$ cat src/rtl/cnn_window_streamer.sv
`default_nettype none
// ============================================================================
// Module      : cnn_window_streamer
// Description : Raster pixel stream in, every 3x3 valid convolution window out
//               (row-major bundle, top row first). Optional win_last port is
//               enabled by defining CNN_WIN_LAST_EN.
// Revision    : 1.0 - initial release
// ============================================================================
module cnn_window_streamer #(
    parameter int DW    = 9,
    parameter int IMG_W = 5,
    parameter int IMG_H = 5,
    parameter int CW    = 4
) (
    input  logic              clk,
    input  logic              reset,
    input  logic [DW-1:0]     in_data,
    input  logic              in_valid,
    output logic              in_ready,
    output logic [9*DW-1:0]   win_data,
    output logic              win_valid,
    input  logic              win_ready,
    output logic [CW-1:0]     win_row,
`ifdef CNN_WIN_LAST_EN
    output logic              win_last,
`endif
    output logic [CW-1:0]     win_col
);

    localparam int            AW        = (IMG_W > 1) ? $clog2(IMG_W) : 1;
    localparam logic [CW-1:0] c_col_max = CW'(IMG_W - 1);
    localparam logic [CW-1:0] c_row_max = CW'(IMG_H - 1);
    localparam logic [CW-1:0] c_two     = CW'(2);

    logic [CW-1:0]   col_q, row_q;
    logic [DW-1:0]   lb0_q [IMG_W];
    logic [DW-1:0]   lb1_q [IMG_W];
    logic [DW-1:0]   sa_q  [3][2];
    logic [9*DW-1:0] win_data_q, win_data_d;
    logic            win_valid_q;
    logic            win_last_q;
    logic [CW-1:0]   win_row_q, win_col_q;

    logic [AW-1:0]   w_idx;
    logic [DW-1:0]   w_newcol [3];
    logic            w_accept;
    logic            w_emit;

    assign w_idx    = col_q[AW-1:0];
    assign in_ready = !win_valid_q || win_ready;
    assign w_accept = in_valid && in_ready;
    assign w_emit   = w_accept && (row_q >= c_two) && (col_q >= c_two);

    // Window = two stored columns plus the incoming column, assembled row by row.
    always_comb begin
        w_newcol[0] = lb1_q[w_idx];
        w_newcol[1] = lb0_q[w_idx];
        w_newcol[2] = in_data;
        win_data_d  = '0;
        for (int r = 0; r < 3; r++) begin
            win_data_d[(3*r+0)*DW +: DW] = sa_q[r][0];
            win_data_d[(3*r+1)*DW +: DW] = sa_q[r][1];
            win_data_d[(3*r+2)*DW +: DW] = w_newcol[r];
        end
    end

    // Storage is never visible before being overwritten, so it carries no reset.
    always_ff @(posedge clk) begin
        if (w_accept) begin
            lb1_q[w_idx] <= lb0_q[w_idx];
            lb0_q[w_idx] <= in_data;
            for (int r = 0; r < 3; r++) begin
                sa_q[r][0] <= sa_q[r][1];
                sa_q[r][1] <= w_newcol[r];
            end
        end
    end

    always_ff @(posedge clk) begin
        if (reset) begin
            col_q       <= '0;
            row_q       <= '0;
            win_valid_q <= 1'b0;
            win_data_q  <= '0;
            win_row_q   <= '0;
            win_col_q   <= '0;
            win_last_q  <= 1'b0;
        end else begin
            if (w_accept) begin
                if (col_q == c_col_max) begin
                    col_q <= '0;
                    row_q <= (row_q == c_row_max) ? '0 : row_q + CW'(1);
                end else begin
                    col_q <= col_q + CW'(1);
                end
            end
            if (w_emit) begin
                win_valid_q <= 1'b1;
                win_data_q  <= win_data_d;
                win_row_q   <= row_q - c_two;
                win_col_q   <= col_q - c_two;
                win_last_q  <= (row_q == c_row_max) && (col_q == c_col_max);
            end else if (win_ready) begin
                win_valid_q <= 1'b0;
            end
        end
    end

    assign win_valid = win_valid_q;
    assign win_data  = win_data_q;
    assign win_row   = win_row_q;
    assign win_col   = win_col_q;
`ifdef CNN_WIN_LAST_EN
    assign win_last  = win_last_q;
`else
    logic w_unused_last;
    assign w_unused_last = win_last_q;
`endif

endmodule
`default_nettype wire
$ cat config.mk
export PLATFORM = ihp-sg13g2
export DESIGN_NAME = cnn_window_streamer
export DESIGN_NICKNAME = d
export VERILOG_FILES = /design/src/rtl/cnn_window_streamer.sv
export SDC_FILE = /design/constraint.sdc
export NUM_CORES = 1
export LEC_CHECK = 0
export BUFFER_PORTS_ARGS = -buffer_cell sg13g2_buf_2
export CAP_MARGIN = 20
export CORE_MARGIN = 25
export CORE_UTILIZATION = 53
export CTS_CLUSTER_SIZE = 5
export DETAILED_ROUTE_END_ITERATION = 12
export HOLD_SLACK_MARGIN = 0.03
export PLACE_DENSITY = 0.81
export SKIP_LAST_GASP = 1
export SLEW_MARGIN = 20
export SYNTH_ARGS = -nofsm -noshare
export SYNTH_HDL_FRONTEND = slang
export SYNTH_SLANG_ARGS = --single-unit
$ cat constraint.sdc
create_clock -name clk -period 1.2 [get_ports clk]
set_clock_uncertainty 0.2 [all_clocks]
set_input_delay 0.18 -clock clk [delete_from_list [all_inputs] [get_ports clk]]
set_output_delay 0.18 -clock clk [all_outputs]
set_load 0.03 [all_outputs]
# After elaboration in Yosys (flattened, before gate mapping)
# Memory sizes are Yosys's and may differ from the RTL's. A register that Yosys moved wholly into a read port is not among the register bits.
# Cells that the tools add are included.
[op_classes]
addsub = 4
mux = 10
magnitude_cmp = 2
eq_ne = 2
reduce_logical = 7
[op_table]
columns = ["cell", "n"]
rows = [
  ["$mux W3", 4],
  ["$add A4 B1 Y4 const B", 2],
  ["$eq A4 B3 Y1 const B", 2],
  ["$ge A4 B2 Y1 const B", 2],
  ["$mux W4", 2],
  ["$sub A4 B2 Y4 const B", 2],
  ["$mux W1", 4],
  ["$logic_and A1 B1 Y1", 3],
  ["$reduce_and A2 Y1", 1],
  ["$reduce_bool A2 Y1", 1],
  ["$logic_not A1 Y1", 1],
  ["$logic_or A1 B1 Y1", 1],
]
[word_totals]
reg_bits = 98
mem_count = 3
ramBits = 144
in_bits = 13
[memory_table]
columns = ["name", "words", "word_bits", "read_ports", "rd_ports_with_merged_regs", "wr", "line_no", "text"]
rows = [
  ["sa_q", 3, 18, 3, 0, 3, "38", "logic [DW-1:0] sa_q [3][2];"],
  ["lb0_q", 5, 9, 1, 1, 1, "36", "logic [DW-1:0] lb0_q [IMG_W];"],
  ["lb1_q", 5, 9, 1, 1, 1, "37", "logic [DW-1:0] lb1_q [IMG_W];"],
]

# Depth between registers and ports, before layout
# Gate-level depths: netlist of the first run.
[depth]
word_depth = 6
depth_mapped = 8
ltp_nobuf = 5

# Worst setup path after synthesis of the first run
# OpenSTA, ideal clock, no wires.
[synth_path]
kind = "reg2reg"
start = "reg win_valid_q (netlist: win_valid)"
end = "mem lb0_q[2][6]"
path_slack_ns = -0.090
path_stages_with_launch = 8
t_arrival_ns = 0.971
path_buffers = 3
path_cell_list = "dfrbpq_1 -> nor2b_2 -> inv_4 -> buf_8 -> and3_1 -> buf_8 -> buf_16 -> mux2_1"
[synth_via]
elab_chain_cells = 5
[synth_lines]
columns = ["element", "line_no", "text"]
rows = [
  ["start, declared", "40", "logic win_valid_q;"],
  ["start signal, assigned", "83", "win_valid_q <= 1'b0;"],
  ["start signal, assigned", "98", "win_valid_q <= 1'b1;"],
  ["start signal, assigned", "104", "win_valid_q <= 1'b0;"],
  ["$logic_not A1 Y1", "50", "assign in_ready = !win_valid_q || win_ready;"],
  ["$logic_or A1 B1 Y1", "50", ""],
  ["via in_ready", "19", "output logic in_ready,"],
  ["$logic_and A1 B1 Y1", "51", "assign w_accept = in_valid && in_ready;"],
  ["$mux W1", "69", "if (w_accept) begin"],
  ["$mux W1 (not written as such)", "71", "lb0_q[w_idx] <= in_data;"],
  ["end, declared", "36", ""],
]
# The timed path passes the listed nets, and every way through them passes these cells.

# Worst setup path in the final report of the first run
[layout_path]
start = "reg col_q[1]"
end = "reg win_data_q[67] (netlist: win_data[67]), read port of sa_q"
[layout_via]
elab_chain_cells = 2
[layout_lines]
columns = ["element", "line_no", "text"]
rows = [
  ["start, declared", "35", "logic [CW-1:0] col_q, row_q;"],
  ["start signal, assigned", "94", "col_q <= col_q + CW'(1);"],
  ["$ge A4 B2 Y1", "52", "assign w_emit = w_accept && (row_q >= c_two) && (col_q >= c_two);"],
  ["$logic_and A1 B1 Y1", "52", ""],
  ["end, declared", "39", "logic [9*DW-1:0] win_data_q, win_data_d;"],
]
# Every way passes these cells.
# A chain may end at the register's enable or synchronous reset.

==> flow_metrics.tcl, run 1 <==
set metrics [dict create \
    status "finished with violations" \
    violations "setup timing" \
    cp_max_fo 8 \
    final_cells 1474 \
    cp.arrival_ns 1.46 \
    layout-drive-gt1-share_pct 41.5 \
    place_ws_ns -0.172 \
    grt_pass1_wl_um 70900 \
    viasPerCell 6.72 \
    yosys_warnings 1 \
    placeableCoreArea_sq_mm 0.0362 \
    r2r_setup_slack_ns -0.28 \
    crit_required_ns 1.18 \
    rsz0062_at_grt "yes" \
    slew_viol_final 0 \
    final_cell_mix "245 x tiehi, 240 x dfrbpq_1, 136 x buf_2" \
    grt_usage_pct 10.6 \
    relSlewSlack_pct 89.4 \
    routedWlPerCell_um 41.1 \
    fin_crit_sh_pct 123 \
    drv_fanout 0 \
    max_freq_ghz 0.677 \
    period_minus_slack_ns 1.48 \
    placed_area_sq_mm 0.0230 \
    crit_path_end_kind "register" \
    antennaDiodeCount 0 \
    reg2reg_depth 7 \
    yosysUniqueCellTypes 35 \
    die_area_sq_mm 0.0587 \
    fin_ws_ns -0.276 \
    dieHeight_um 242 \
    root_buffer "buf_8" \
    numCtsBuffers 58 \
    drc 0 \
    wirelength_um 60500 \
    layout_commonest_cell "tiehi" \
    start_util_pct 54.2 \
    syn_area_per_cell_sq_um 21.3 \
    num-fill-cells 947 \
    setup.worst_path.start_class "register" \
    postSynthCellCount 922 \
    drt-metal2-wl_um 31900 \
    tapCellCount 0 \
    ys_seq_area_share_pct 61.2 \
    ys_ff_latch 245 \
    insertion_delay_ns 0.34 \
    route.metal3.wl_um 21900 \
    ant_nets 0 \
    io_buffers 103 \
    clk_path_buf_depth 3 \
    gp_congestion 0.532 \
    dp_cells 1347 \
    synth.cell_area_sq_mm 0.0196 \
    cts_tree "done" \
    ys.flop_type "dfrbpq_1" \
    tightest_slew_ns 0.266 \
    die_w_um 242 \
    vias 9898 \
    hpwl_um 27800 \
    clk_pin_slew_ns 0.03 \
    cts_sinks 245 \
    antenna_found_initial 0 \
    p_per_area_mw_per_mm2 890 \
    wl_metal4_um 6600 \
    grt_remaining_overflow 0 \
    cts_max_level 3 \
    p_leak_uw 0.796 \
    design_area_sq_mm 0.0296 \
    area_growth_pct 50.8 \
    hold_viol 0 \
    drt_first_iter_violations 995 \
    grt_max_degree 9 \
    layout.nets 1477 \
    irDropWorstVdd_v 0.0135 \
    setup-violations-final 241 \
    io_pins 104 \
    hp-class "reg -> reg" \
    whs_path_depth 2 \
    maxCapViolations 0 \
    critPathKind "reg -> reg" \
    grt_pass1_vias 9000 \
    drt_pass1_iterations 5 \
    rows 50 \
]
==> Yosys cell counts (11+ instances only) <==
cell	count	area (sq um)
nand2_1	150	1090
nor2_1	62	450
mux2_1	75	1360
buf_8	27	637
dfrbpq_1	245	12000
inv_1	15	81.6
nand2b_1	14	127
buf_4	18	261
o21ai_1	29	263
a21oi_1	165	1500
mux4_1	18	686
buf_1	24	174
nor2b_1	11	99.8
==> path summary, 6_finish.rpt <==
| kind | startpoint | end |
|---|---|---|
| min reg2reg | sa_q[0][15] | sa_q[0][15] |
| min | sa_q[0][15] | sa_q[0][15] |
| max reg2reg | col_q[1] | win_data[67] |
| max | col_q[1] | win_data[67] |
==> kinds of logic (layout without fill, tap and decap cells) <==
family | Yosys count | after routing | share of synthesized area, %
mux | 93 | 93 | 10.4
other cells | 1 | 245 | 0.0370
xor+xnor | 4 | 4 | 0.296
simple gates | 267 | 267 | 10.7
compound gates | 214 | 214 | 10.3
buf+inv | 98 | 406 | 7.09
flops | 245 | 245 | 61.2
==> report_power, final <==
part	total (uW)	switching, uW	internal (uW)
Combinational	2530	1320	1210
Sequential	13300	729	12500
Clock	10500	3210	7310
==> layout make-up <==
| class | instances | area, sq um | area share [%] |
|---|---|---|---|
| tie cells | 245 | 1780 | 6.01 |
| repair buffers | 320 | 5450 | 18.4 |
| flip-flops and latches | 245 | 12000 | 40.6 |
| multi-input cells | 578 | 7450 | 25.2 |
| inverters | 16 | 94.3 | 0.319 |
| clock buffers | 70 | 2790 | 9.43 |
==> worst max-delay path: stages (launching register included) <==
cell and delay [ns]:
dfrbpq_2 0.24, or3_1 0.14, and4_2 0.24, buf_16 0.12, buf_16 0.09, buf_16 0.08
nand2_1 0.07, a21oi_1 0.12
==> flip-flops by register name, summed over array words and instances, names as in the netlist, named ones only <==
name and flops:
lb0_q 45, lb1_q 45, row_q 4, col_q 4, win_col 4, win_data 81
sa_q 54, win_row 4, win_valid 1
==> stage by stage <==
stage	total power (uW)	util, %	TNS (ns)	hold slack, ns
3_3_place_gp	14700	63.6	-14.96	0.0717
3_5_place_dp	14900	63.7	-19.74	0.0790
6_report	26300	81.7	-35.80	0.0939
5_1_grt	26800	81.7	-44.78	0.0851
2_1_floorplan	14100	-	-0.126	0.0625
4_1_cts	25300	76.1	-15.06	0.0505
==> layer usage <==
| layer | vias to the layer above | global-route usage, % | share of wire [%] |
|---|---|---|---|
| Metal5 | - | 0 | 0.11 |
| Metal3 | 720 | 14.1 | 36 |
| Metal1 | 4251 | - | - |
| Metal4 | 16 | 1.01 | 11 |
| Metal2 | 4911 | 29.2 | 53 |
==> timing repair <==
item                                   4_1_cts  5_1_grt
setup buffers                               29       26
hold buffers                                10        0
setup endpoints to repair                  235      243
endpoints found under the hold margin       74        0
gates resized for setup                    180      300
pin swaps                                   31       77
Note: power is estimated with default switching activity, not from simulation.
==> run 2, diff against run 1 <==
Settings changed: ABC_CLOCK_PERIOD_IN_PS from default to 1200, BUFFER_PORTS_ARGS -buffer_cell sg13g2_buf_2 to -buffer_cell sg13g2_buf_1.
==> run 2 against run 1 <==
Effect of this change: first-iteration DRC count increased by 44%; the run still ends with setup timing unresolved; highest routed layer unchanged; largest cell class unchanged; critical path type unchanged; global-route usage increased by 1.6 points; worst setup slack got worse by 0.026 ns; core utilization increased by 0.96 points; clock power about the same; total power increased by 0.96%; clock-buffer cell count unchanged; register-to-register slack got worse by 0.03 ns.
==> flow_metrics.tcl, run 2 (same netlist as run 1, synthesis figures left out) <==
set metrics [dict create \
    slew_viol_final 0 \
    r2r-end "row_q[1]" \
    rows 50 \
    reg2reg_depth 8 \
    crit_required_ns 1.18 \
    status "finished with violations" \
    whs_path_depth 2 \
    r2r_setup_slack_ns -0.30 \
    placeableCoreArea_sq_mm 0.0362 \
    cp_common_cell "buf_1" \
    antennaDiodeCount 0 \
    hpwl_um 28100 \
    path_cells "nor2b_2 -> inv_4 -> buf_1 -> buf_2 -> and4_1 -> buf_1 -> xnor2_1 -> nor2_1" \
    root_buffer "buf_8" \
    relSlewSlack_pct 89.1 \
    max_freq_ghz 0.666 \
    routedWlPerCell_um 45.2 \
    num-fill-cells 873 \
    wl_metal4_um 9600 \
    period_minus_slack_ns 1.50 \
    fin_ws_ns -0.302 \
    rsz0062_at_grt "yes" \
    grt_pass1_vias 9629 \
    wirelength_um 67000 \
    multi_input_area_sq_mm 0.00762 \
    grt_usage_pct 12.2 \
    irDropWorstVdd_v 0.0180 \
    gp_congestion 0.524 \
    cts_sinks 245 \
    place_ws_ns -0.219 \
    fin_crit_sh_pct 125 \
    cp.arrival_ns 1.48 \
    p_per_area_mw_per_mm2 888 \
    layout_commonest_cell "tiehi" \
    largest_reg_flops 81 \
    critPathKind "reg -> reg" \
    violations "setup timing" \
    die_w_um 242 \
    vias 10600 \
    numCtsBuffers 58 \
    viasPerCell 7.13 \
    ant_nets 0 \
    dieHeight_um 242 \
    p_leak_uw 0.789 \
    grt_remaining_overflow 0 \
    cts_max_level 3 \
    critPathLaunch "win_valid" \
    drv_fanout 0 \
    tapCellCount 0 \
    final_cell_mix "245 x tiehi, 241 x dfrbpq_1, 169 x buf_1" \
    grt_pass1_wl_um 80500 \
    drt-metal2-wl_um 33700 \
    hold_viol 0 \
    clk_pin_slew_ns 0.03 \
    hp-class "reg -> reg" \
    route.metal3.wl_um 23700 \
    p_total_uw 26600 \
    setup-violations-final 244 \
    tightest_slew_ns 0.274 \
    path_depth 8 \
    drt_first_iter_violations 1434 \
    clk_path_buf_depth 3 \
    regArea_sq_mm 0.0120 \
    drc 0 \
    drt_pass1_iterations 4 \
    layout.nets 1486 \
    setup.worst_path.start_class "register" \
    crit_end "row_q[1]" \
    area_growth_pct 52.6 \
    antenna_found_initial 0 \
    fin_util_pct 82.7 \
    crit_path_end_kind "register" \
    cp_max_fo 5 \
    insertion_delay_ns 0.34 \
    path_delay_family "simple AND/OR/NAND/NOR gates" \
    start_util_pct 54.2 \
    maxCapViolations 0 \
    worstReg2RegStart "win_valid" \
    io_buffers 103 \
    slowest_stage "nor2b_2" \
    path_buf_inv 4 \
    io_pins 104 \
    grt_max_degree 9 \
    cp_slowest_stage_delay_ns 0.21 \
    cts_tree "done" \
    die_area_sq_mm 0.0587 \
    layout-drive-gt1-share_pct 37.4 \
]
## run 2: routing by layer
metal,track usage (%),part of all wire (%),up-vias
Metal1,-,-,4244
Metal5,0,0.078,-
Metal4,1.61,14,15
Metal3,15.8,35,997
Metal2,33.7,50,5316
## run 2: worst register-to-register path: cells and delay by family, from the launching register on
kind          cells  stage delay (ns)
xor+xnor          1             0.13
flops             1             0.19
simple gates      3             0.47
buf+inv           4             0.37
## run 2: cell type report
cell class,instances,share of cell area (%)
Sequential cell,245,40.1
Tie cell,245,5.94
Multi-Input combinational cell,578,25.4
Inverter,16,0.309
Timing Repair Buffer,329,18.9
Clock buffer,70,9.32
## run 2: report_power, final
group          internal [uW]  total (uW)  switching (uW)
Clock                   7310       10700            3380
Combinational           1220        2610            1400
Sequential             12500       13300             728
Total                  21100       26600            5500
## run 2: worst min-delay path by stage
stage               slack (ns)          from      endpoint
floorplan                 0.06   sa_q[0][10]   sa_q[0][10]
finish                    0.09  win_data[34]  win_data[34]
global placement          0.07   sa_q[0][17]   sa_q[0][17]
global route              0.11  win_data[34]  win_data[34]
CTS                       0.08   sa_q[0][14]   sa_q[0][14]
detailed placement        0.08   sa_q[0][16]   sa_q[0][16]
## run 2: metrics by stage
step	setup TNS (ns)	hold slack (ns)	instances	instance area (sq um)
finish	-39.47	0.0925	1483	29900
global route	-45.84	0.108	1483	29900
CTS	-11.84	0.0842	1454	28100
detailed placement	-26.78	0.0773	1352	22900
global placement	-21.03	0.0705	1352	22900
floorplan	-0.126	0.0625	1166	21400
## run 2: repair_timing
item / 4_1_cts / 5_1_grt
gates resized for setup: 296 / 231
endpoints found under the setup margin: 224 / 244
pin swaps: 70 / 61
gates cloned: 0 / 0
hold endpoints to repair: 66 / 0
hold buffers: 10 / 0
setup buffers: 24 / 36
==> run 3, diff against run 2 <==
Settings changed: ABC_AREA from default to 1.
==> run 3 against run 2 <==
Effect of this change: the flow still finishes with violations (setup timing); critical endpoint unchanged; worst setup slack worse by 0.011 ns; via count is 2.0% lower; highest routed layer unchanged; first-iteration DRC count is 41% lower; critical path type unchanged; largest power group unchanged; final area is 2.6% higher; final cell count is 15% higher; synthesized area is 7.3% higher; die area is 5.7% higher; synthesized cell count is 26% higher; clock power hardly changed; global-route usage is 2.5 points lower.
==> flow_metrics.tcl, run 3 <==
set metrics [dict create \
    drt_pass1_iterations 5 \
    ant_nets 0 \
    insertion_delay_ns 0.33 \
    cts_tree "done" \
    internal_power_uw 21100 \
    tns_ns -29.99 \
    layout_commonest_cell "tiehi" \
    antenna_found_initial 0 \
    max_freq_ghz 0.661 \
    postSynthCellCount 1162 \
    dieHeight_um 249 \
    clk_path_buf_depth 3 \
    die_area_sq_mm 0.0621 \
    fin_crit_sh_pct 126 \
    p_per_area_mw_per_mm2 857 \
    layout.nets 1705 \
    crit_path_end_kind "register" \
    r2r-end "row_q[1]" \
    largest_reg_flops 81 \
    irDropWorstVdd_v 0.0371 \
    area_growth_pct 45.9 \
    final_cells 1702 \
    yosys_warnings 1 \
    numCtsBuffers 58 \
    status "finished with violations" \
    clk_pin_slew_ns 0.03 \
    min_to "lb0_q[4][3]" \
    rsz0062_at_grt "yes" \
    grt_remaining_overflow 0 \
    cp_max_fo 4 \
    ys_top_cells_by_count "245 x dfrbpq_1, 228 x nor2_1, 125 x nand2_1, 81 x a21oi_1, 67 x inv_1" \
    antennaDiodeCount 0 \
    num-fill-cells 1243 \
    setup.worst_path.start_class "register" \
    cp.arrival_ns 1.50 \
    period_minus_slack_ns 1.51 \
    critPathKind "reg -> reg" \
    yosys.area.top_type "dfrbpq_1" \
    cts_sinks 245 \
    io_buffers 103 \
    vias 10400 \
    yosysUniqueCellTypes 28 \
    placeableCoreArea_sq_mm 0.0391 \
    p_total_uw 26300 \
    power_frac_seq_pct 50.1 \
    drt_first_iter_violations 845 \
    routedWlPerCell_um 33.6 \
    syn_area_per_cell_sq_um 18.1 \
    slew_viol_final 0 \
    tapCellCount 0 \
    crit_required_ns 1.19 \
    violations "setup timing" \
    synth_most_common_cell "dfrbpq_1" \
    multi_input_area_sq_mm 0.00813 \
    grt_max_degree 9 \
    synth_area_leaders "dfrbpq_1 57%, nor2_1 7.9%, nand2_1 4.3%" \
    cts_max_level 3 \
    drc 0 \
    dp_cells 1596 \
    gp_congestion 0.528 \
    r2r_setup_slack_ns -0.31 \
    fin_ws_ns -0.314 \
    wirelength_um 57100 \
    net-switching-power_uw 5230 \
    ys.flop_type "dfrbpq_1" \
    hold_viol 0 \
    synth_top_area_share_pct 57.1 \
    grt_usage_pct 9.79 \
    p_clk_share_pct 39.4 \
    worstHoldStart "lb0_q[4][3]" \
    switching_share_pct 19.9 \
    grt_pass1_wl_um 70300 \
    synth.cell_area_sq_mm 0.0210 \
    drv_fanout 0 \
    root_buffer "buf_8" \
    whs_path_depth 2 \
    start_util_pct 53.9 \
    hpwl_um 30300 \
    relSlewSlack_pct 88.2 \
    setup-violations-final 208 \
    tightest_slew_ns 0.295 \
    p_leak_uw 0.889 \
    die_w_um 249 \
    io_pins 104 \
    worstReg2RegStart "col_q[2]" \
    reg2reg_depth 8 \
    ys_seq_area_share_pct 57.1 \
    grt_pass1_vias 9342 \
    viasPerCell 6.09 \
    layout-drive-gt1-share_pct 33.7 \
    place_ws_ns -0.212 \
    rows 52 \
    final_cell_mix "245 x tiehi, 242 x dfrbpq_1, 147 x buf_1" \
    comb_power_share_pct 10.4 \
    hp-class "reg -> reg" \
    regArea_sq_mm 0.0120 \
    ys_ff_latch 245 \
    maxCapViolations 0 \
]
## run 3: per-stage QoR
| stage | utilization (%) | hold WS (ns) | instance area (sq um) |
|---|---|---|---|
| global placement | 62.6 | 0.0742 | 24500 |
| CTS | 74.3 | 0.0859 | 29000 |
| detailed placement | 62.7 | 0.0792 | 24500 |
| floorplan | - | 0.0648 | 22800 |
| global route | 78.6 | 0.113 | 30700 |
| finish | 78.6 | 0.0923 | 30700 |
## run 3: kinds of logic (layout without fill, tap and decap cells)
| family | after synthesis | in the layout | synth area share [%] |
|---|---|---|---|
| AO/OA/AOI/OAI | 151 | 151 | 7.11 |
| XOR/XNOR | 4 | 4 | 0.276 |
| AND/OR/NAND/NOR | 582 | 582 | 24.5 |
| multiplexers | 27 | 27 | 2.33 |
| flip-flops | 245 | 245 | 57.1 |
| other | 1 | 245 | 0.0345 |
| buffers and inverters | 152 | 448 | 8.75 |
## run 3: repair_timing
item                                    CTS  global route
hold buffers                             11             0
setup buffers                            14            16
endpoints found under the setup margin  186           217
endpoints found under the hold margin    55             0
resized for setup                       202           202
pin swaps                                33            58
## run 3: worst max-delay path, stage by stage, from the launching register on
cell,delay (ns)
dfrbpq_1,0.19
buf_2,0.12
inv_1,0.06
nor3_1,0.16
nand2_2,0.18
buf_1,0.12
nor2_2,0.15
a21oi_2,0.10
nor2_1,0.10
## run 3: power by group through the flow
stage / sequential (uW) / combinational, uW / clock [uW]
after floorplan: 12900 / 1330 / 0
after global placement: 13100 / 1950 / 0
after detailed placement: 13100 / 2040 / 0
after CTS: 13100 / 2230 / 10200
after global routing: 13300 / 2950 / 10700
final: 13200 / 2750 / 10400
## run 3: final cells by class
cell class	instances	share of cell area (%)
Inverter	74	1.59
Clock buffer	70	9.08
Multi-Input combinational cell	764	26.5
Tie cell	245	5.79
Timing Repair Buffer	304	17.9
Sequential cell	245	39.1
## run 3: how the worst max path moves through the flow
stage / start / to / slack, ns / cells past startpoint
CTS: win_valid / lb0_q[1][2] / -0.1 / 8
global route: col_q[2] / row_q[1] / -0.35 / 8
detailed placement: win_ready / lb0_q[1][2] / -0.21 / 10
floorplan: win_valid / win_data[19] / 0.0004 / 9
finish: col_q[2] / row_q[1] / -0.31 / 8
global placement: win_ready / lb0_q[3][0] / -0.16 / 10
## run 3: routing by layer
metal	track usage (%)	wire, um	vias up
Metal1	-	-	4761
Metal2	27.1	31400	4996
Metal3	13.3	20500	595
Metal4	0.230	5210	7
Metal5	0	48	-
